Note: the PDK is modified. The flow below ran on ASAP7 with modified .lib files, in which the cells' delays, pin capacitances and power were randomly rescaled. The results are therefore not those of the original ASAP7. The other PDK files (.lef, .gds, wire RC) are unchanged.

[config.mk]
export PLATFORM = asap7
export DESIGN_NAME = printf_pipe_splitter
export DESIGN_NICKNAME = d
export VERILOG_FILES = /design/src/rtl/printf_pipe_splitter.sv
export SDC_FILE = /design/constraint.sdc
export NUM_CORES = 1
export LEC_CHECK = 0
export BUFFER_PORTS_ARGS = -buffer_cell BUFx2_ASAP7_75t_R
export CORE_MARGIN = 1
export CORE_UTILIZATION = 57
export CORNER = TC
export DETAILED_ROUTE_END_ITERATION = 6
export MAX_ROUTING_LAYER = M5
export PLACE_DENSITY = 0.88
export SLEW_MARGIN = 20
export SYNTH_ARGS = -nofsm -noshare
export SYNTH_HDL_FRONTEND = slang
export SYNTH_SLANG_ARGS = --single-unit
export TC_NLDM_LIB_FILES = /design/modified/asap7sc7p5t_AO_RVT_TT_nldm_211120.lib /design/modified/asap7sc7p5t_INVBUF_RVT_TT_nldm_220122.lib /design/modified/asap7sc7p5t_OA_RVT_TT_nldm_211120.lib /design/modified/asap7sc7p5t_SIMPLE_RVT_TT_nldm_211120.lib /design/modified/asap7sc7p5t_SEQ_RVT_TT_nldm_220123.lib
[constraint.sdc]
# times in ps, capacitances in fF
create_clock -name CLK -period 740 [get_ports CLK]
set_clock_uncertainty 5 [all_clocks]
set_input_delay 37 -clock CLK [delete_from_list [all_inputs] [get_ports CLK]]
set_output_delay 37 -clock CLK [all_outputs]
set_load 3 [all_outputs]
[src/rtl/printf_pipe_splitter.sv]
// printf_pipe_splitter
//   Sink side of the 128-bit indication pipe. Messages tagged PRINTF_TAG in
//   word0[31:16] are captured and streamed as 32-bit words on the trace port.
//   Every other message passes straight through to the host pipe.
//   Optional build macro: PRINTF_SPLIT_TIMESTAMP_EN. When it is defined, a
//   free-running cycle counter is latched at capture and the stream carries
//   a timestamp word after word0.
module printf_pipe_splitter #(
  parameter logic [15:0] PRINTF_TAG = 16'h7FFF,
  parameter int          MAX_WORDS  = 4,
  parameter int          ERR_WIDTH  = 16
) (
  input  logic                 CLK,
  input  logic                 nRST,
  input  logic                 in_enq_ena,
  input  logic [127:0]         in_enq_v,
  output logic                 in_enq_rdy,
  output logic                 out_enq_ena,
  output logic [127:0]         out_enq_v,
  input  logic                 out_enq_rdy,
  output logic                 trace_enq_ena,
  output logic [31:0]          trace_enq_v,
  input  logic                 trace_enq_rdy,
  output logic                 busy,
  output logic [ERR_WIDTH-1:0] err_count
);

  localparam logic [2:0] MAX_LEN = 3'(MAX_WORDS);

  typedef enum logic {
    ST_IDLE = 1'b0,
    ST_SEND = 1'b1
  } state_t;

  state_t                state_q, state_d;
  logic [127:0]          hold_q, hold_d;
  logic [2:0]            idx_q, idx_d;
  logic [2:0]            len_q, len_d;
  logic [ERR_WIDTH-1:0]  err_q, err_d;
  logic                  is_printf_s;
  logic                  capture_s;
  logic [2:0]            last_idx_s;
`ifdef PRINTF_SPLIT_TIMESTAMP_EN
  logic [31:0]           cyc_q;
  logic [31:0]           ts_q, ts_d;
  logic [2:0]            idx_m1_s;
`endif

  // Length field to word count: zero becomes one word, oversize is cut to MAX_LEN.
  function automatic logic [2:0] clamp_len(input logic [15:0] raw);
    logic [2:0] len;
    if (raw == 16'd0) begin
      len = 3'd1;
    end else if (raw > 16'(MAX_WORDS)) begin
      len = MAX_LEN;
    end else begin
      len = raw[2:0];
    end
    return len;
  endfunction

  // True when the length field had to be altered by clamp_len.
  function automatic logic len_is_bad(input logic [15:0] raw);
    return (raw == 16'd0) || (raw > 16'(MAX_WORDS));
  endfunction

  assign is_printf_s   = (in_enq_v[31:16] == PRINTF_TAG);
  assign capture_s     = in_enq_ena & is_printf_s & (state_q == ST_IDLE);
  assign busy          = (state_q == ST_SEND);
  assign in_enq_rdy    = ~busy & out_enq_rdy;
  assign out_enq_ena   = in_enq_ena & ~is_printf_s;
  assign out_enq_v     = in_enq_v;
  assign trace_enq_ena = busy & trace_enq_rdy;
  assign err_count     = err_q;

`ifdef PRINTF_SPLIT_TIMESTAMP_EN
  // The timestamp word stretches the stream by one, so the last index is len.
  assign last_idx_s = len_q;
  assign idx_m1_s   = idx_q - 3'd1;

  // Trace word select: rewritten header, timestamp, then payload words 1..len-1.
  always_comb begin
    trace_enq_v = 32'd0;
    case (idx_q)
      3'd0:    trace_enq_v = {hold_q[31:16], 16'(len_q) + 16'd1};
      3'd1:    trace_enq_v = ts_q;
      default: trace_enq_v = hold_q[{idx_m1_s[1:0], 5'd0} +: 32];
    endcase
  end

  // Free-running cycle counter; wraps naturally at 2^32.
  always_ff @(posedge CLK) begin
    if (!nRST) begin
      cyc_q <= 32'd0;
    end else begin
      cyc_q <= cyc_q + 32'd1;
    end
  end
`else
  assign last_idx_s = len_q - 3'd1;

  // Trace word select: the idx-th 32-bit word of the held message.
  always_comb begin
    trace_enq_v = hold_q[{idx_q[1:0], 5'd0} +: 32];
  end
`endif

  // Next-state logic: capture in IDLE, advance one word per accepted trace beat.
  always_comb begin
    state_d = state_q;
    hold_d  = hold_q;
    idx_d   = idx_q;
    len_d   = len_q;
    err_d   = err_q;
`ifdef PRINTF_SPLIT_TIMESTAMP_EN
    ts_d    = ts_q;
`endif
    case (state_q)
      ST_IDLE: begin
        if (capture_s) begin
          state_d = ST_SEND;
          hold_d  = in_enq_v;
          idx_d   = 3'd0;
          len_d   = clamp_len(in_enq_v[15:0]);
`ifdef PRINTF_SPLIT_TIMESTAMP_EN
          ts_d    = cyc_q;
`endif
          if (len_is_bad(in_enq_v[15:0]) && (err_q != {ERR_WIDTH{1'b1}})) begin
            err_d = err_q + ERR_WIDTH'(1);
          end else begin
            err_d = err_q;
          end
        end else begin
          state_d = ST_IDLE;
        end
      end
      ST_SEND: begin
        if (trace_enq_rdy) begin
          idx_d = idx_q + 3'd1;
          if (idx_q == last_idx_s) begin
            state_d = ST_IDLE;
          end else begin
            state_d = ST_SEND;
          end
        end else begin
          state_d = ST_SEND;
        end
      end
      default: begin
        state_d = ST_IDLE;
      end
    endcase
  end

  // State registers with synchronous active-low reset; reset drops any message in flight.
  always_ff @(posedge CLK) begin
    if (!nRST) begin
      state_q <= ST_IDLE;
      hold_q  <= 128'd0;
      idx_q   <= 3'd0;
      len_q   <= 3'd0;
      err_q   <= {ERR_WIDTH{1'b0}};
`ifdef PRINTF_SPLIT_TIMESTAMP_EN
      ts_q    <= 32'd0;
`endif
    end else begin
      state_q <= state_d;
      hold_q  <= hold_d;
      idx_q   <= idx_d;
      len_q   <= len_d;
      err_q   <= err_d;
`ifdef PRINTF_SPLIT_TIMESTAMP_EN
      ts_q    <= ts_d;
`endif
    end
  end

endmodule

[asap7_excerpts/config.mk]
# From asap7/config.mk (excerpt)
# The design's config.mk overrides what is set with ?=.
export DONT_USE_CELLS          = *x1p*_ASAP7* *xp*_ASAP7*
export DONT_USE_CELLS          += SDF* ICG*
export IO_PLACER_H             ?= M4
export IO_PLACER_V             ?= M5
export MIN_ROUTING_LAYER       ?= M2
export MIN_CLK_ROUTING_LAYER   ?= M4
export MAX_ROUTING_LAYER       ?= M7
[asap7_excerpts/tech.lef]
# From asap7/lef/asap7_tech_1x_201209.lef (excerpt)
LAYER M2
  TYPE ROUTING ;
  DIRECTION HORIZONTAL ;
  WIDTH 0.018 ;
  PITCH 0.045 0.036 ;
END M2
LAYER M3
  TYPE ROUTING ;
  DIRECTION VERTICAL ;
  PITCH 0.036 ;
  WIDTH 0.018 ;
END M3
LAYER M4
  TYPE ROUTING ;
  DIRECTION HORIZONTAL ;
  PITCH 0.048 ;
  WIDTH 0.024 ;
END M4
LAYER M5
  TYPE ROUTING ;
  DIRECTION VERTICAL ;
  PITCH 0.048 ;
  WIDTH 0.024 ;
END M5
LAYER M6
  TYPE ROUTING ;
  DIRECTION HORIZONTAL ;
  PITCH 0.064 ;
  WIDTH 0.032 ;
END M6
LAYER M7
  TYPE ROUTING ;
  DIRECTION VERTICAL ;
  PITCH 0.064 ;
  WIDTH 0.032 ;
  TYPE ROUTING ;
  DIRECTION VERTICAL ;
END M7
# From asap7/lef/asap7sc7p5t_28_R_1x_220121a.lef (excerpt)
SITE asap7sc7p5t
  CLASS CORE ;
  SIZE 0.054 BY 0.270 ;
END asap7sc7p5t
[asap7_excerpts/setRC.tcl]
# From asap7/setRC.tcl (excerpt)
# kohm/um and fF/um, for estimates until the routed wires are extracted.
set_layer_rc -layer M2 -resistance 4.62311E-02 -capacitance 1.84542E-01
set_layer_rc -layer M3 -resistance 3.63251E-02 -capacitance 1.53955E-01
set_layer_rc -layer M4 -resistance 2.03083E-02 -capacitance 1.89434E-01
set_layer_rc -layer M5 -resistance 1.93005E-02 -capacitance 1.71593E-01
set_layer_rc -layer M6 -resistance 1.18619E-02 -capacitance 1.76146E-01
set_layer_rc -layer M7 -resistance 1.25311E-02 -capacitance 1.47030E-01
set_wire_rc -signal -resistance 3.23151E-02 -capacitance 1.73323E-01
set_wire_rc -clock -resistance 5.13971E-02 -capacitance 1.44549E-01
[asap7_excerpts/modified/cells.lib]
/* modified .lib (not the original values) */
/* An excerpt, not the whole library; the values are the modified ones that the flow read. It holds,
   for a selection of cell families, the type with the most instances after synthesis of run 1. Some
   cells of the worst setup path after synthesis of run 1 are included. Some of that path's arcs
   have their delay table, with only the index points near the path's slews and loads. Further
   tables are examples, with their first few index points only. All files have the units and
   conditions of the first. Other cells, attributes and tables are omitted. */
/* /design/modified/asap7sc7p5t_AO_RVT_TT_nldm_211120.lib (modified) */
library (asap7sc7p5t_AO_RVT_TT_nldm_211120) {
  delay_model : table_lookup;
  capacitive_load_unit (1,ff);
  leakage_power_unit : "1pW";
  time_unit : "1ps";
  voltage_unit : "1V";
  input_threshold_pct_fall : 50;
  input_threshold_pct_rise : 50;
  nom_voltage : 0.7;
  output_threshold_pct_fall : 50;
  output_threshold_pct_rise : 50;
  slew_lower_threshold_pct_fall : 10;
  slew_lower_threshold_pct_rise : 10;
  slew_upper_threshold_pct_fall : 90;
  slew_upper_threshold_pct_rise : 90;
  lu_table_template (delay_template_7x7_x1) {
    variable_1 : input_net_transition;
    variable_2 : total_output_net_capacitance;
  }
  cell (AO21x1_ASAP7_75t_R) {
    area : 0.08748;
    leakage_power () {
      value : 48.5332;
    }
    pin (Y) {
      direction : output;
      function : "(A1 * A2) + (B)";
      timing () {
        related_pin : "A1";
        timing_sense : positive_unate;
        timing_type : combinational;
        cell_rise (delay_template_7x7_x1) {
          index_1 ("5, 10, 20");
          index_2 ("0.72, 1.44, 2.88");
          values ( \
            "15.9871, 19.1249, 24.8267", \
            "17.0494, 20.1857, 25.8823", \
            "19.0007, 22.1403, 27.8485" \
          );
        }
      }
    }
    pin (A1) {
      direction : input;
      capacitance : 0.494862;
    }
    pin (A2) {
      direction : input;
      capacitance : 0.507318;
    }
    pin (B) {
      direction : input;
      capacitance : 0.507956;
    }
  }
}
/* /design/modified/asap7sc7p5t_INVBUF_RVT_TT_nldm_220122.lib (modified) */
library (asap7sc7p5t_INVBUF_RVT_TT_nldm_211120) {
  lu_table_template (delay_template_7x7_x1) {
    variable_1 : input_net_transition;
    variable_2 : total_output_net_capacitance;
  }
  power_lut_template (power_template_7x7_x1) {
    variable_1 : input_transition_time;
    variable_2 : total_output_net_capacitance;
  }
  cell (BUFx2_ASAP7_75t_R) {
    area : 0.0729;
    leakage_power () {
      value : 58.6632;
    }
    pin (Y) {
      direction : output;
      function : "A";
      timing () {
        related_pin : "A";
        timing_sense : positive_unate;
        timing_type : combinational;
        cell_rise (delay_template_7x7_x1) {
          index_1 ("5, 10");
          index_2 ("1.44, 2.88");
          values ( \
            "12.5115, 14.9611", \
            "13.8249, 16.223" \
          );
        }
      }
      internal_power () {
        related_pin : "A";
        rise_power (power_template_7x7_x1) {
          index_1 ("5, 10");
          index_2 ("1.44, 2.88");
          values ( \
            "0.191172, 0.200314", \
            "0.187163, 0.195546" \
          );
        }
      }
    }
    pin (A) {
      direction : input;
      capacitance : 0.59305;
    }
  }
  cell (INVx1_ASAP7_75t_R) {
    area : 0.04374;
    leakage_power () {
      value : 34.2764;
    }
    pin (Y) {
      direction : output;
      function : "!A";
      timing () {
        related_pin : "A";
        timing_sense : negative_unate;
        timing_type : combinational;
        cell_rise (delay_template_7x7_x1) {
          index_1 ("5, 10, 20");
          index_2 ("0.72, 1.44, 2.88");
          values ( \
            "6.21643, 8.85712, 14.018", \
            "7.82942, 10.4543, 15.5816", \
            "10.4339, 13.7417, 19.0481" \
          );
        }
      }
    }
    pin (A) {
      direction : input;
      capacitance : 0.638526;
    }
  }
}
/* /design/modified/asap7sc7p5t_OA_RVT_TT_nldm_211120.lib (modified) */
library (asap7sc7p5t_OA_RVT_TT_nldm_211120) {
  lu_table_template (delay_template_7x7_x1) {
    variable_1 : input_net_transition;
    variable_2 : total_output_net_capacitance;
  }
  power_lut_template (power_template_7x7_x1) {
    variable_1 : input_transition_time;
    variable_2 : total_output_net_capacitance;
  }
  cell (OA211x2_ASAP7_75t_R) {
    area : 0.11664;
    leakage_power () {
      value : 85.5608;
    }
    pin (Y) {
      direction : output;
      function : "(A1 * B * C) + (A2 * B * C)";
      internal_power () {
        related_pin : "C";
        when : "(!A1 * A2 * B)";
        rise_power (power_template_7x7_x1) {
          index_1 ("5, 10, 20");
          index_2 ("1.44, 2.88, 5.76");
          values ( \
            "0.200696, 0.207288, 0.215711", \
            "0.198594, 0.205335, 0.214336", \
            "0.197097, 0.203321, 0.211781" \
          );
        }
      }
    }
    pin (A1) {
      direction : input;
      capacitance : 0.453926;
    }
    pin (A2) {
      direction : input;
      capacitance : 0.480724;
    }
    pin (B) {
      direction : input;
      capacitance : 0.366245;
    }
    pin (C) {
      direction : input;
      capacitance : 0.376142;
    }
  }
  cell (OA21x2_ASAP7_75t_R) {
    area : 0.10206;
    pin (Y) {
      direction : output;
      function : "(A1 * B) + (A2 * B)";
      timing () {
        related_pin : "A2";
        timing_sense : positive_unate;
        timing_type : combinational;
        cell_rise (delay_template_7x7_x1) {
          index_1 ("10, 20, 40");
          index_2 ("1.44, 2.88, 5.76");
          values ( \
            "25.2527, 29.4776, 36.7916", \
            "28.8437, 33.1072, 40.4141", \
            "35.0266, 39.3485, 46.7097" \
          );
        }
      }
    }
    pin (A1) {
      direction : input;
      capacitance : 0.515856;
    }
    pin (A2) {
      direction : input;
      capacitance : 0.543949;
    }
    pin (B) {
      direction : input;
      capacitance : 0.532568;
    }
  }
}
/* /design/modified/asap7sc7p5t_SIMPLE_RVT_TT_nldm_211120.lib (modified) */
library (asap7sc7p5t_SIMPLE_RVT_TT_nldm_211120) {
  lu_table_template (delay_template_7x7_x1) {
    variable_1 : input_net_transition;
    variable_2 : total_output_net_capacitance;
  }
  cell (AND3x1_ASAP7_75t_R) {
    area : 0.08748;
    leakage_power () {
      value : 41.3116;
    }
    pin (Y) {
      direction : output;
      function : "(A * B * C)";
      timing () {
        related_pin : "C";
        timing_sense : positive_unate;
        timing_type : combinational;
        cell_rise (delay_template_7x7_x1) {
          index_1 ("40, 80");
          index_2 ("0.72, 1.44, 2.88");
          values ( \
            "34.7252, 39.3142, 47.1649", \
            "40.0586, 44.7438, 52.7406" \
          );
        }
      }
    }
    pin (A) {
      direction : input;
      capacitance : 0.654628;
    }
    pin (B) {
      direction : input;
      capacitance : 0.613847;
    }
    pin (C) {
      direction : input;
      capacitance : 0.613042;
    }
  }
  cell (AND3x4_ASAP7_75t_R) {
    area : 0.20412;
    pin (Y) {
      direction : output;
      function : "(A * B * C)";
      timing () {
        related_pin : "B";
        timing_sense : positive_unate;
        timing_type : combinational;
        cell_rise (delay_template_7x7_x1) {
          index_1 ("20, 40");
          index_2 ("2.88, 5.76, 11.52");
          values ( \
            "37.2895, 42.3451, 50.7666", \
            "42.5873, 47.6618, 56.2036" \
          );
        }
      }
    }
    pin (A) {
      direction : input;
      capacitance : 1.10435;
    }
    pin (B) {
      direction : input;
      capacitance : 1.05766;
    }
    pin (C) {
      direction : input;
      capacitance : 1.09312;
    }
  }
  cell (AND4x1_ASAP7_75t_R) {
    area : 0.10206;
    pin (Y) {
      direction : output;
      function : "(A * B * C * D)";
      timing () {
        related_pin : "A";
        timing_sense : positive_unate;
        timing_type : combinational;
        cell_rise (delay_template_7x7_x1) {
          index_1 ("10, 20, 40");
          index_2 ("2.88, 5.76");
          values ( \
            "46.4058, 61.1154", \
            "49.5367, 64.2524", \
            "55.8296, 70.6114" \
          );
        }
      }
      timing () {
        related_pin : "D";
        timing_sense : positive_unate;
        timing_type : combinational;
        cell_rise (delay_template_7x7_x1) {
          index_1 ("5, 10, 20");
          index_2 ("0.72, 1.44");
          values ( \
            "35.5063, 40.4988", \
            "36.5963, 41.5883", \
            "38.4665, 43.4503" \
          );
        }
      }
    }
    pin (A) {
      direction : input;
      capacitance : 0.660028;
    }
    pin (B) {
      direction : input;
      capacitance : 0.613298;
    }
    pin (C) {
      direction : input;
      capacitance : 0.609727;
    }
    pin (D) {
      direction : input;
      capacitance : 0.630235;
    }
  }
  cell (AND5x2_ASAP7_75t_R) {
    area : 0.2916;
    pin (Y) {
      direction : output;
      function : "(A * B * C * D * E)";
      timing () {
        related_pin : "E";
        timing_sense : positive_unate;
        timing_type : combinational;
        cell_rise (delay_template_7x7_x1) {
          index_1 ("20, 40");
          index_2 ("5.76, 11.52, 23.04");
          values ( \
            "63.2506, 79.0013, 107.518", \
            "66.8792, 82.6205, 111.132" \
          );
        }
      }
    }
    pin (A) {
      direction : input;
      capacitance : 1.10713;
    }
    pin (B) {
      direction : input;
      capacitance : 1.05336;
    }
    pin (C) {
      direction : input;
      capacitance : 1.08538;
    }
    pin (D) {
      direction : input;
      capacitance : 1.05186;
    }
    pin (E) {
      direction : input;
      capacitance : 1.03778;
    }
  }
  cell (NAND2x1_ASAP7_75t_R) {
    area : 0.08748;
    leakage_power () {
      value : 66.6019;
    }
    pin (Y) {
      direction : output;
      function : "(!A) + (!B)";
      timing () {
        related_pin : "A";
        timing_sense : negative_unate;
        timing_type : combinational;
        cell_rise (delay_template_7x7_x1) {
          index_1 ("5, 10, 20");
          index_2 ("0.72, 1.44, 2.88");
          values ( \
            "6.74512, 8.67185, 12.4298", \
            "7.86013, 9.8501, 13.5955", \
            "10.238, 12.1904, 15.9823" \
          );
        }
      }
    }
    pin (A) {
      direction : input;
      capacitance : 0.841656;
    }
    pin (B) {
      direction : input;
      capacitance : 0.841781;
    }
  }
  cell (NOR2x1_ASAP7_75t_R) {
    area : 0.08748;
    leakage_power () {
      value : 41.0314;
    }
    pin (Y) {
      direction : output;
      function : "(!A * !B)";
      timing () {
        related_pin : "A";
        timing_sense : negative_unate;
        timing_type : combinational;
        cell_rise (delay_template_7x7_x1) {
          index_1 ("5, 10");
          index_2 ("0.72, 1.44");
          values ( \
            "6.45732, 8.40936", \
            "7.50346, 9.4709" \
          );
        }
      }
    }
    pin (A) {
      direction : input;
      capacitance : 0.881197;
    }
    pin (B) {
      direction : input;
      capacitance : 0.895118;
    }
  }
  cell (OR2x2_ASAP7_75t_R) {
    area : 0.08748;
    leakage_power () {
      value : 81.1004;
    }
    pin (Y) {
      direction : output;
      function : "(A) + (B)";
      timing () {
        related_pin : "A";
        timing_sense : positive_unate;
        timing_type : combinational;
        cell_rise (delay_template_7x7_x1) {
          index_1 ("5, 10, 20");
          index_2 ("1.44, 2.88, 5.76");
          values ( \
            "12.3355, 14.5847, 18.6084", \
            "13.5117, 15.7716, 19.7971", \
            "15.7567, 17.9874, 22.0113" \
          );
        }
      }
    }
    pin (A) {
      direction : input;
      capacitance : 0.420575;
    }
    pin (B) {
      direction : input;
      capacitance : 0.432234;
    }
  }
  cell (XNOR2x2_ASAP7_75t_R) {
    area : 0.16038;
    leakage_power () {
      value : 80.4226;
    }
    pin (Y) {
      direction : output;
      function : "(A * B) + (!A * !B)";
      timing () {
        related_pin : "A";
        timing_sense : positive_unate;
        timing_type : combinational;
        when : "B";
        cell_rise (delay_template_7x7_x1) {
          index_1 ("5, 10, 20");
          index_2 ("1.44, 2.88, 5.76");
          values ( \
            "19.6628, 22.9812, 28.6799", \
            "20.6995, 24.0175, 29.7173", \
            "22.7182, 26.0251, 31.7038" \
          );
        }
      }
    }
    pin (A) {
      direction : input;
      capacitance : 0.836483;
    }
    pin (B) {
      direction : input;
      capacitance : 0.808699;
    }
  }
}
/* /design/modified/asap7sc7p5t_SEQ_RVT_TT_nldm_220123.lib (modified) */
library (asap7sc7p5t_SEQ_RVT_TT_nldm_220123) {
  lu_table_template (delay_template_7x7) {
    variable_1 : input_net_transition;
    variable_2 : total_output_net_capacitance;
  }
  power_lut_template (passive_power_template_7x1) {
    variable_1 : input_transition_time;
  }
  cell (DFFHQNx1_ASAP7_75t_R) {
    area : 0.2916;
    leakage_power () {
      value : 101.084;
    }
    pin (QN) {
      direction : output;
      function : "IQN";
      timing () {
        related_pin : "CLK";
        timing_sense : non_unate;
        timing_type : rising_edge;
        cell_rise (delay_template_7x7) {
          index_1 ("5, 10");
          index_2 ("0.72, 1.44, 2.88");
          values ( \
            "37.9773, 41.9244, 48.3529", \
            "39.3752, 43.3267, 49.7565" \
          );
        }
      }
    }
    pin (CLK) {
      direction : input;
      capacitance : 0.484231;
      internal_power () {
        when : "(!D * !QN)";
        fall_power (passive_power_template_7x1) {
          index_1 ("5, 10, 20");
          values ( \
            "0.889447, 0.884128, 0.874984" \
          );
        }
      }
    }
    pin (D) {
      direction : input;
      capacitance : 0.569998;
    }
    ff (IQN,IQNN) {
      clocked_on : "CLK";
      next_state : "!D";
    }
  }
}
(results with the modified .lib)
Word-level counts from Yosys, hierarchy flattened
Index checks and enable logic that the tools add are counted.
{"block": "word_totals", "mem_bits_ro": 0, "mem_count": 0, "register_bits": 151, "output_inout_bits": 180, "word_cells": 37, "inputBits": 133, "latchBits": 0, "ramBits": 0}
{"block": "classes", "div": 0, "n_mux": 9, "bitwise_logic": 7, "n_shift": 1, "n_addsub": 3, "reduce_logical": 6, "magnitude_cmp": 1, "eq_ne": 5, "n_mul": 0}
{"op": "$shiftx 128x8->32", "count": 1}
{"op": "$add 16x1->16 const B", "count": 1}
{"op": "$eq 16x15->1 const B", "count": 1}
{"op": "$gt 16x3->1 const B", "count": 1}
{"op": "$logic_not 16->1", "count": 1}
{"op": "$ne 16x16->1 const B", "count": 1}
{"op": "$mux 3", "count": 4}
{"op": "$pmux 3 s2", "count": 1}
{"op": "$and 1x1->1", "count": 5}
{"op": "$ne 2x2->1 const B", "count": 2}
{"op": "$reduce_and 2->1", "count": 2}
{"op": "$add 3x1->3 const B", "count": 1}
{"op": "$eq 3x3->1", "count": 1}
{"op": "$mux 1", "count": 3}
{"op": "$reduce_and 3->1", "count": 1}
{"op": "$sub 3x1->3 const B", "count": 1}
{"op": "$not 1->1", "count": 2}
{"op": "$pmux 1 s2", "count": 1}
{"op": "$logic_and 1x1->1", "count": 1}
{"op": "$logic_or 1x1->1", "count": 1}

Depth between registers and ports, before layout
Gate-level depths: netlist of run 1.
{"block": "logic_depth", "word_depth": 5, "depth_mapped": 9}

Least setup slack after synthesis of run 1
OpenSTA, ideal clock, no wires.
{"block": "synth_timing", "path_kind": "input -> register", "startpoint": "input in_enq_v[22]", "endpoint": "register err_q[4] (netlist: err_count[4])", "path_buffers": 0, "slack_ps": 439.2, "required_ps": 718.9, "cell_stages": 6, "arrival_ps": 279.8, "path_cell_list": "AND4x1 > AND5x2 > AND3x4 > AND4x1 > AND3x1 > OA21x2"}
{"block": "synth_between", "elab_chain_cells": 4}
{"element": "start, declared", "line_no": "16", "text": "input logic [127:0] in_enq_v,"}
{"element": "$eq 16x15->1", "line_no": "67", "text": "assign is_printf_s = (in_enq_v[31:16] == PRINTF_TAG);"}
{"element": "$and 1x1->1 (2 in a row)", "line_no": "68", "text": "assign capture_s = in_enq_ena & is_printf_s & (state_q == ST_IDLE);"}
{"element": "$reduce_and 3->1 (no source line)"}
{"element": "end signal, assigned", "line_no": "162", "text": "err_q <= {ERR_WIDTH{1'b0}};"}
{"element": "end signal, assigned", "line_no": "171", "text": "err_q <= err_d;"}
{"element": "end, declared", "line_no": "39", "text": "logic [ERR_WIDTH-1:0] err_q, err_d;"}
Every way passes these cells.
A chain may end at the register's enable or synchronous reset.

Worst setup path in the final report of run 1
{"block": "layout_timing", "startpoint": "register idx_q[0]", "endpoint": "output trace_enq_v[28]"}
{"block": "layout_between", "elab_chain_cells": 1}
{"element": "start, declared", "line_no": "37", "text": "logic [2:0] idx_q, idx_d;"}
{"element": "start signal, assigned", "line_no": "169", "text": "idx_q <= idx_d;"}
{"element": "$shiftx 128x8->32", "line_no": "104", "text": "trace_enq_v = hold_q[{idx_q[1:0], 5'd0} +: 32];"}
{"element": "end, declared", "line_no": "22", "text": "output logic [31:0] trace_enq_v,"}
Every way passes these cells.

Use of the excerpt's cells after synthesis of run 1
{"lib_cell": "BUFx2", "count": 310, "total_area_um2": 22.599}
{"lib_cell": "DFFHQNx1", "count": 151, "total_area_um2": 44.032}
{"lib_cell": "OA211x2", "count": 151, "total_area_um2": 17.613}
{"lib_cell": "NAND2x1", "count": 117, "total_area_um2": 10.235}
{"lib_cell": "INVx1", "count": 96, "total_area_um2": 4.199}
{"lib_cell": "AO21x1", "count": 71, "total_area_um2": 6.211}
{"lib_cell": "NOR2x1", "count": 35, "total_area_um2": 3.062}
{"lib_cell": "OR2x2", "count": 33, "total_area_um2": 2.887}
{"lib_cell": "OA21x2", "count": 20, "total_area_um2": 2.041}
{"lib_cell": "AND3x1", "count": 13, "total_area_um2": 1.137}
{"lib_cell": "XNOR2x2", "count": 7, "total_area_um2": 1.123}
{"lib_cell": "AND4x1", "count": 6, "total_area_um2": 0.612}
{"lib_cell": "AND5x2", "count": 2, "total_area_um2": 0.583}
{"lib_cell": "AND3x4", "count": 1, "total_area_um2": 0.204}
{"lib_cell": "other types (15)", "count": 47, "total_area_um2": 5.322}
{"lib_cell": "all cells", "count": 1060, "total_area_um2": 121.860}

Cell delays on the worst setup path before layout of run 1
OpenSTA, ideal clock, no wires.
{"block": "synth_launch", "path_kind": "input -> register", "input_arrival_ps": 37.0}
{"lib_cell": "AND4x1", "pins": "D -> Y", "edges": "rise -> rise", "in_slew_ps": 0.0, "load_fF": 1.04, "cell_delay_ps": 36.6}
{"lib_cell": "AND5x2", "pins": "E -> Y", "edges": "rise -> rise", "in_slew_ps": 20.9, "load_fF": 2.99, "cell_delay_ps": 55.8}
{"lib_cell": "AND3x4", "pins": "B -> Y", "edges": "rise -> rise", "in_slew_ps": 28.0, "load_fF": 3.71, "cell_delay_ps": 40.9}
{"lib_cell": "AND4x1", "pins": "A -> Y", "edges": "rise -> rise", "in_slew_ps": 19.9, "load_fF": 3.19, "cell_delay_ps": 51.1}
{"lib_cell": "AND3x1", "pins": "C -> Y", "edges": "rise -> rise", "in_slew_ps": 42.6, "load_fF": 0.54, "cell_delay_ps": 33.9}
{"lib_cell": "OA21x2", "pins": "A2 -> Y", "edges": "rise -> rise", "in_slew_ps": 14.8, "load_fF": 0.57, "cell_delay_ps": 24.4}
{"block": "synth_capture", "arrival_ps": 279.7, "required_ps": 718.9, "slack_ps": 439.2}

(results with the modified .lib)
==> out/results.ini, run 1 <==
[layout]
nNetsFinal=1216
final_common_cell=BUFx2
regArea_um2=44.1
final_cell_area_um2=131
final_cell_mix=312 x BUFx2, 151 x OA211x2, 150 x DFFHQNx1, 117 x NAND2x1, 96 x INVx1
antennaDiodeCount=0
final_core_util_pct=62.8
layout-drive-gt1-share_pct=52.6
area_delta_synth_final_pct=7.57
multiInputGateArea_um2=50.9
fill_cells=1035

[global_routing]
top_usage_layer=M2
overflow=0
grt_max_degree=103
grt_use_m4_pct=4.12
use_m3_pct=19.8
grt_first_pass_wirelength_um=3890
grtUsagem2_pct=24.9
grt.total_usage_pct=13.8
grt_pass1_vias=7895

[placement]
routabilityCongestion=0.664
portBuffers=312
pre_cts_slack_ps=289
dpl_cell_area_um2=125
dpl.hpwl_um=1780

[setup_path]
endpoint=trace_enq_v[28]
critPathKind=reg2out
reg2reg_depth=4
critPathLaunch=idx_q[0]
cp_max_fo=38
startpoint_type=flop
regToRegSetupSlack_ps=285
timing.rr.start=idx_q[0]
cp.arrival_ps=484
crit_path_end_kind=output pin
worst_r2r_endpoint=busy
required_ps=698

[clocking]
cts_resized=0
clk_pin_slew_worst_paths_ps=12
cts_buffer_depth=2
cts_setup_buffers=0
ctsHtreeMaxLevel=4
cts_buffers=17
worstSkewPairLatency_ps=63
ctsHoldBuffers=0
clock-root-buffer=BUFx4
cts_tree=done
cts_sinks=151

[sta]
tns_ps=0
fmax_mhz=1900
tightest_slew_ps=254
fin_ws_ps=214
period_minus_slack_ps=526
fin_crit_sh_pct=71.0
finalHoldViolations=0
slew_viol_final=0
rsz0062_at_grt=false
slew_headroom_pct=20.8
finalSetupViolCount=0

[synthesis]
syn-cell-area_um2=122
ys_seq_area_share_pct=36.1
postSynthAreaPerCell_um2=0.115
synth_seq_cells=151
syn_nets=1193
ys_types=29
synth_cells=1060
synth_warnings=1

[route]
vias=8364
initialDrtViolationCount=246
remaining_drc_errors=0
drtAntennaViolNets=0
vias_per_cell=6.96
drt_pass1_iterations=4
wl_um=2480
wl_per_cell_um=2.06

[floorplan]
dieArea_um2=276
initial_core_util_pct=58.4
core-area_um2=209
pin_count=313
die_y_um=16.6
die_w_um=16.6
placementRows=53

[pwr]
p_leak_nw=66.0
power_density_mw_per_mm2=5120
ir_drop_mv=1.91
power_w=0.000672

[run]
drv_cap=0

[status]
status=complete, no violations

[min_path]
hp-class=in2reg

==> cell type report <==
cell class                 count  share of cell area [%]
clock inverter                10                    1.07
multi-input combinational    501                    38.8
tap                          106                    2.36
timing repair buffer         316                    17.7
clock buffer                  22                    3.30
sequential                   151                    33.6
inverter                      96                    3.20
==> synthesized netlist by cell type <==
master    instances  share of area [%]
BUFx2           310                 19
DFFHQNx1        151                 36
OA211x2         151                 14
NAND2x1         117                8.4
INVx1            96                3.4
AO21x1           71                5.1
NOR2x1           35                2.5
OR2x2            33                2.4
OA21x2           20                1.7
AND3x1           13               0.93
AND2x2            8               0.57
OR3x1             7               0.50
OR4x1             7               0.59
XNOR2x2           7               0.92
AND4x1            6               0.50
AOI21x1           4               0.38
OAI21x1           4               0.38
OR5x1             4               0.38
AND5x1            3               0.29
AND5x2            2               0.48
AO31x2            2               0.38
BUFx3             2               0.14
AND2x4            1               0.12
AND3x2            1              0.084
AND3x4            1               0.17
AOI211x1          1               0.14
NAND3x1           1               0.13
NOR3x1            1               0.13
XOR2x2            1               0.13
==> metrics by stage <==
step           std cells  hold slack [ps]
5_1_grt             1202             1.87
3_5_place_dp        1170             48.8
3_3_place_gp        1170             48.5
6_report            1202             5.79
4_1_cts             1202             4.03
2_1_floorplan       1060             47.0
==> where the power goes <==
group / switching [W] / internal (W)
combinational: 0.0000244 / 0.0000212
clock: 0.000104 / 0.000144
sequential: 0.00000000202 / 0.000378
==> flip-flops by register name (all words and copies together), names as in the netlist <==
register	count
hold_q	128
err_count	16
idx_q	3
len_q	3
busy	1
==> worst min path at each step <==
stage                  from         end  slack, ps  cells after the start
3_3_place_gp     hold_q[31]  hold_q[31]         48                      2
2_1_floorplan    hold_q[31]  hold_q[31]         47                      2
6_report       in_enq_v[67]  hold_q[67]          6                      2
3_5_place_dp     hold_q[31]  hold_q[31]         49                      2
4_1_cts        in_enq_v[67]  hold_q[67]          4                      2
5_1_grt        in_enq_v[37]  hold_q[37]          2                      2
==> per-layer routing <==
layer	wire, um	share of wire, %	vias to the layer above
M3	1120	45	605
M4	238	9.6	168
M5	119	4.8	0
M2	1010	41	4278
M7	0	0	-
M6	0	0	0
M1	-	-	3313
==> kinds of logic (layout without fill, tap and decap cells) <==
logic type / after synthesis / in the layout / synth area share [%]
buffers and inverters: 408 / 444 / 22.1
XOR/XNOR: 8 / 8 / 1.05
AO/OA/AOI/OAI: 253 / 253 / 22.5
flip-flops: 151 / 151 / 36.1
AND/OR/NAND/NOR: 240 / 240 / 18.2
==> critical path, cell delays in order (launching register included) <==
cell and delay, ps:
DFFHQNx1 133, INVx1 131, OA211x2 103, AO21x1 23, BUFx2 18
Note: power is estimated with default switching activity, not from simulation.
==> run 2, diff against run 1 <==
--- a/config.mk
+++ b/config.mk
@@ -5,13 +5,14 @@
 export SDC_FILE = /design/constraint.sdc
 export NUM_CORES = 1
 export LEC_CHECK = 0
+export ABC_AREA = 1
 export BUFFER_PORTS_ARGS = -buffer_cell BUFx2_ASAP7_75t_R
 export CORE_MARGIN = 1
-export CORE_UTILIZATION = 57
+export CORE_UTILIZATION = 48
 export CORNER = TC
 export DETAILED_ROUTE_END_ITERATION = 6
 export MAX_ROUTING_LAYER = M5
-export PLACE_DENSITY = 0.88
+export PLACE_DENSITY = 0.79
 export SLEW_MARGIN = 20
 export SYNTH_ARGS = -nofsm -noshare
 export SYNTH_HDL_FRONTEND = slang
==> constraint.sdc (replaced) <==
# times in ps, capacitances in fF
create_clock -name CLK -period 480 [get_ports CLK]
set_clock_uncertainty 5 [all_clocks]
set_input_delay 24 -clock CLK [delete_from_list [all_inputs] [get_ports CLK]]
set_output_delay 24 -clock CLK [all_outputs]
set_load 3 [all_outputs]
(results with the modified .lib)
==> run 2 against run 1 <==
Compared with the run above: non-clock buffer count increased by 339; flip-flop and latch count unchanged; combinational power increased to 2.5 times the previous value; first-iteration DRC count decreased by 6.1%; sequential power increased by 54%; register-to-register slack got worse by 130 ps; die area increased by 22%.
==> out/results.ini, run 2 <==
[status]
status=complete, no violations

[setup_path]
crit_path_end_kind=output pin
crit_slowest_cell=DFFHQNx1
worst_r2r_endpoint=hold_q[41]
cp_slowest_stage_delay_ps=100
critPathKind=reg2out
cp_top_family=flip-flops
startpoint_type=flop
crit_buf_inv=2
reg2reg_depth=7
timing.rr.start=busy
regToRegSetupSlack_ps=158
required_ps=451
cp.arrival_ps=339
cp_cell_sequence=NOR2x2 -> INVx3 -> NOR2x1 -> AO221x1 -> BUFx2
cp_max_fo=21

[floorplan]
die_y_um=18.3
die_w_um=18.3
placementRows=60
initial_core_util_pct=48.6
pin_count=313
core-area_um2=263
dieArea_um2=336

[synthesis]
synthMostInstantiatedCell=NOR2x1
synth_warnings=1
synth_seq_cells=151
syn_nets=1145
synth_cells=1012
synthTopCellsByArea=DFFHQNx1 34%, AOI211x1 15%, NOR2x1 14%, BUFx2 10%, NAND2x1 5.2%
postSynthAreaPerCell_um2=0.126
ys_types=30
synthArstFlopShare_pct=0
synth_flop_cell=DFFHQNx1
synth_top_area_cell=DFFHQNx1
ys_seq_area_share_pct=34.4
netlist.area_leader.share_pct=34.4
synth_common_cells=207 x NOR2x1, 184 x BUFx2, 151 x DFFHQNx1
syn-cell-area_um2=128

[clocking]
clock-root-buffer=BUFx4
clk_pin_slew_worst_paths_ps=13
cts_tree=done
cts_buffer_depth=2
ctsHtreeMaxLevel=4
cts_setup_buffers=0
cts_sinks=151
cts_resized=0
cts_buffers=17
worstSkewPairLatency_ps=62

[min_path]
holdPathStages=5
hp-class=in2reg
hold_start=in_enq_v[1]
worstHoldEndpoint=len_q[0]

[layout]
largest_reg_flops=128
regMostFlops=hold_q
nNetsFinal=1614
antennaDiodeCount=0
final_common_cell=BUFx2
layout-drive-gt1-share_pct=48.8
final_cell_area_um2=170
stdcell_count=1614
final_cell_mix=646 x BUFx2, 207 x NOR2x1, 150 x DFFHQNx1, 113 x AOI211x1, 102 x INVx1
area_delta_synth_final_pct=33.1

[pwr]
power_density_mw_per_mm2=6410
ir_drop_mv=2.84
p_leak_nw=70.5

[global_routing]
overflow=0
grt.total_usage_pct=14.1
grt_first_pass_wirelength_um=4800
grt_max_degree=80
grt_pass1_vias=9904

[placement]
routabilityCongestion=0.601
numPlacedInstances=1248
dpl_cell_area_um2=139
portBuffers=312
dpl.hpwl_um=1970

[sta]
fin_crit_sh_pct=76.7
slew_headroom_pct=34.0
hold_slack_ps=2.39
finalHoldViolations=0
fmax_mhz=2720
tns_ps=0
tightest_slew_ps=211
period_minus_slack_ps=368
rsz0062_at_grt=false
finalSetupViolCount=0
slew_viol_final=0

[route]
drt_pass1_iterations=4
route.m3.wl_um=1560
wl_m4_um=281
vias=10178
vias_per_cell=6.31
remaining_drc_errors=0
wl_per_cell_um=1.93
wl_um=3110
drtAntennaViolNets=0
wl_m2_um=1110
initialDrtViolationCount=231

[run]
drv_cap=0

==> run 2: worst max-delay path by stage <==
| stage | start | to | slack (ps) | depth (start not counted) |
|---|---|---|---|---|
| after floorplan | idx_q[0] | trace_enq_v[21] | 282 | 7 |
| after global placement | idx_q[1] | trace_enq_v[30] | 191 | 5 |
| after detailed placement | idx_q[1] | trace_enq_v[24] | 186 | 5 |
| after CTS | idx_q[1] | trace_enq_v[31] | 119 | 5 |
| after global routing | idx_q[1] | trace_enq_v[31] | 98 | 3 |
| final | idx_q[1] | trace_enq_v[25] | 112 | 5 |
==> run 2: logic make-up after synthesis <==
family / after synthesis / synth area share (%)
simple gates: 328 / 24.5
buf+inv: 313 / 16.4
compound gates: 217 / 24.3
flops: 151 / 34.4
xor+xnor: 3 / 0.376
==> run 2: worst min-delay path: stages <==
cell	delay (ps)
BUFx2	10
BUFx2	15
NAND2x1	6
NAND3x1	9
AOI211x1	14
==> run 2: layout make-up <==
| cell class | instances | area, um2 |
|---|---|---|
| well taps | 120 | 3.50 |
| multi-input cells | 548 | 63.0 |
| repair buffers | 655 | 48.2 |
| flip-flops and latches | 151 | 44.0 |
| clock buffers | 18 | 3.54 |
| inverters | 108 | 4.90 |
| fillers | 1181 | 93.0 |
| clock inverters | 14 | 3.15 |
==> run 2: where the power goes <==
part	total, W	internal (W)	switching, W
logic	0.000116	0.0000606	0.0000553
clock network	0.000394	0.000204	0.000190
registers	0.000581	0.000581	0.00000000337
total	0.00109	0.000846	0.000245
==> run 2: stage by stage <==
| step | power (W) | util, % | setup WS (ps) |
|---|---|---|---|
| floorplan | 0.000648 | - | 282 |
| global placement | 0.000679 | 52.9 | 191 |
| detailed placement | 0.000679 | 52.9 | 186 |
| CTS | 0.00109 | 62.6 | 119 |
| global route | 0.00111 | 64.7 | 98.0 |
| finish | 0.00109 | 64.7 | 112 |
==> run 2: per-layer routing <==
layer  up-vias  GRT usage [%]  part of all wire, %
M2        5276           22.7                   36
M1        4084              -                    -
M4         189           3.37                  9.0
M3         629           22.8                   50
M5           0           4.08                  5.3
M6           0              -                    0
M7           -              -                    0
==> run 2: timing repair <==
action / in CTS / in global routing
endpoints found under the hold margin: 116 / 30
hold buffers: 258 / 76
setup endpoints to repair: 0 / 0
==> run 3, diff against run 2 <==
==> constraint.sdc (replaced) <==
# times in ps, capacitances in fF
create_clock -name CLK -period 320 [get_ports CLK]
set_clock_uncertainty 5 [all_clocks]
set_input_delay 16 -clock CLK [delete_from_list [all_inputs] [get_ports CLK]]
set_output_delay 16 -clock CLK [all_outputs]
set_load 3 [all_outputs]
(results with the modified .lib)
==> run 3 against run 2 <==
Compared with the run above: die area unchanged; setup slack got worse by 100 ps; utilization grew 2.6 points; global-route usage rose by 0.11 points; combinational power is 52% higher; critical endpoint is now trace_enq_v[29]; largest cell class unchanged.
==> out/results.ini, run 3 (synthesized netlist as in run 2, its figures left out) <==
[layout]
nNetsFinal=1707
area_delta_synth_final_pct=38.4
final_core_util_pct=67.3
regMostFlops=hold_q
largest_reg_flops=128
layout-drive-gt1-share_pct=51.9
antennaDiodeCount=0
final_cell_mix=736 x BUFx2, 206 x NOR2x1, 150 x DFFHQNx1, 113 x AOI211x1, 102 x INVx1
final_common_cell=BUFx2

[route]
dr.max_layer_used=M5
wl_um=3390
wl_per_cell_um=1.98
initialDrtViolationCount=200
wl_m4_um=326
remaining_drc_errors=0
vias_per_cell=6.32
drt_pass1_iterations=4
wl_m2_um=1140
vias=10796
route.m3.wl_um=1740
drtAntennaViolNets=0

[floorplan]
pin_count=313
initial_core_util_pct=48.6
placementRows=60
die_y_um=18.3
dieArea_um2=336
die_w_um=18.3
core-area_um2=263

[sta]
fin_ws_ps=10.3
fin_crit_sh_pct=96.8
finalHoldViolations=0
tightest_slew_ps=177
slew_viol_final=0
fmax_mhz=3230
period_minus_slack_ps=310
slew_headroom_pct=44.7
finalSetupViolCount=0

[min_path]
hp-class=in2reg

[placement]
dpl.hpwl_um=2020
pre_cts_slack_ps=74.3
portBuffers=312
routabilityCongestion=0.600

[global_routing]
grt_pass1_vias=9921
overflow=0
grt_first_pass_wirelength_um=4830
grt_max_degree=53
grt.total_usage_pct=14.2

[setup_path]
crit_buf_inv=3
crit_slowest_cell=DFFHQNx1
cp_max_fo=19
cp.arrival_ps=289
cp_slowest_stage_delay_ps=55
required_ps=299
startpoint_type=flop
cp_cell_sequence=BUFx3 -> NOR2x2 -> INVx5 -> NOR2x1 -> AO221x1 -> BUFx2
crit_path_end_kind=output pin
cp_top_family=buffers and inverters
critPathKind=reg2out

[status]
status=complete, no violations

[clocking]
ctsHtreeMaxLevel=4
cts_sinks=151
cts_tree=done
clock-root-buffer=BUFx4
cts_buffer_depth=2
cts_buffers=17
clk_pin_slew_worst_paths_ps=14
worstSkewPairLatency_ps=63

[pwr]
ir_drop_mv=5.18
p_leak_nw=75.9
power_density_mw_per_mm2=9190

[run]
drv_cap=0

[run 3: worst paths after layout]
path               startpoint               to  slack [ps]  cells past startpoint
setup / recovery     idx_q[1]  trace_enq_v[29]          10                      6
hold / removal    in_enq_v[2]         len_q[2]         0.5                      6
setup reg to reg         busy      hold_q[105]          61                      8
hold reg to reg     hold_q[2]        hold_q[2]          42                      1
[run 3: repair_timing]
action,in CTS,in global routing
resized for setup,0,3
setup buffers,0,0
hold buffers,260,163
setup endpoints to repair,0,22
endpoints found under the hold margin,119,53
[run 3: routing by layer]
metal  vias up  GRT usage [%]
M1        4270              -
M2        5576           22.7
M3         765           23.1
M4         185           3.79
M5           0           3.76
M6           0              -
M7           -              -
[run 3: cell type report]
cell class / count / area, um2
clock buffers: 18 / 3.44
well taps: 120 / 3.50
repair buffers: 748 / 55.1
flip-flops and latches: 151 / 44.0
fillers: 1140 / 86.1
inverters: 108 / 4.93
clock inverters: 14 / 3.16
multi-input cells: 548 / 63.0
[run 3: through the flow]
| step | instance area, um2 | TNS, ps | instances | total power, W | hold WS (ps) |
|---|---|---|---|---|---|
| 3_3_place_gp | 140 | 0 | 1252 | 0.00102 | 30.0 |
| 2_1_floorplan | 128 | 0 | 1012 | 0.000972 | 16.5 |
| 4_1_cts | 165 | 0 | 1544 | 0.00161 | -34.9 |
| 3_5_place_dp | 140 | 0 | 1252 | 0.00102 | 30.4 |
| 5_1_grt | 177 | -16.5 | 1707 | 0.00166 | -1.10 |
| 6_report | 177 | 0 | 1707 | 0.00163 | 0.461 |
[run 3: worst min-delay path, stage by stage]
cell      delay, ps
BUFx2            11
BUFx2            16
NOR2x1           13
NAND2x1           7
NOR2x1            7
AOI211x1          8
[run 3: report_power, final]
group	internal, W	switching (W)
Clock	0.000297	0.000284
Combinational	0.0000915	0.0000840
Sequential	0.000872	0.00000000518
Total	0.00126	0.000368
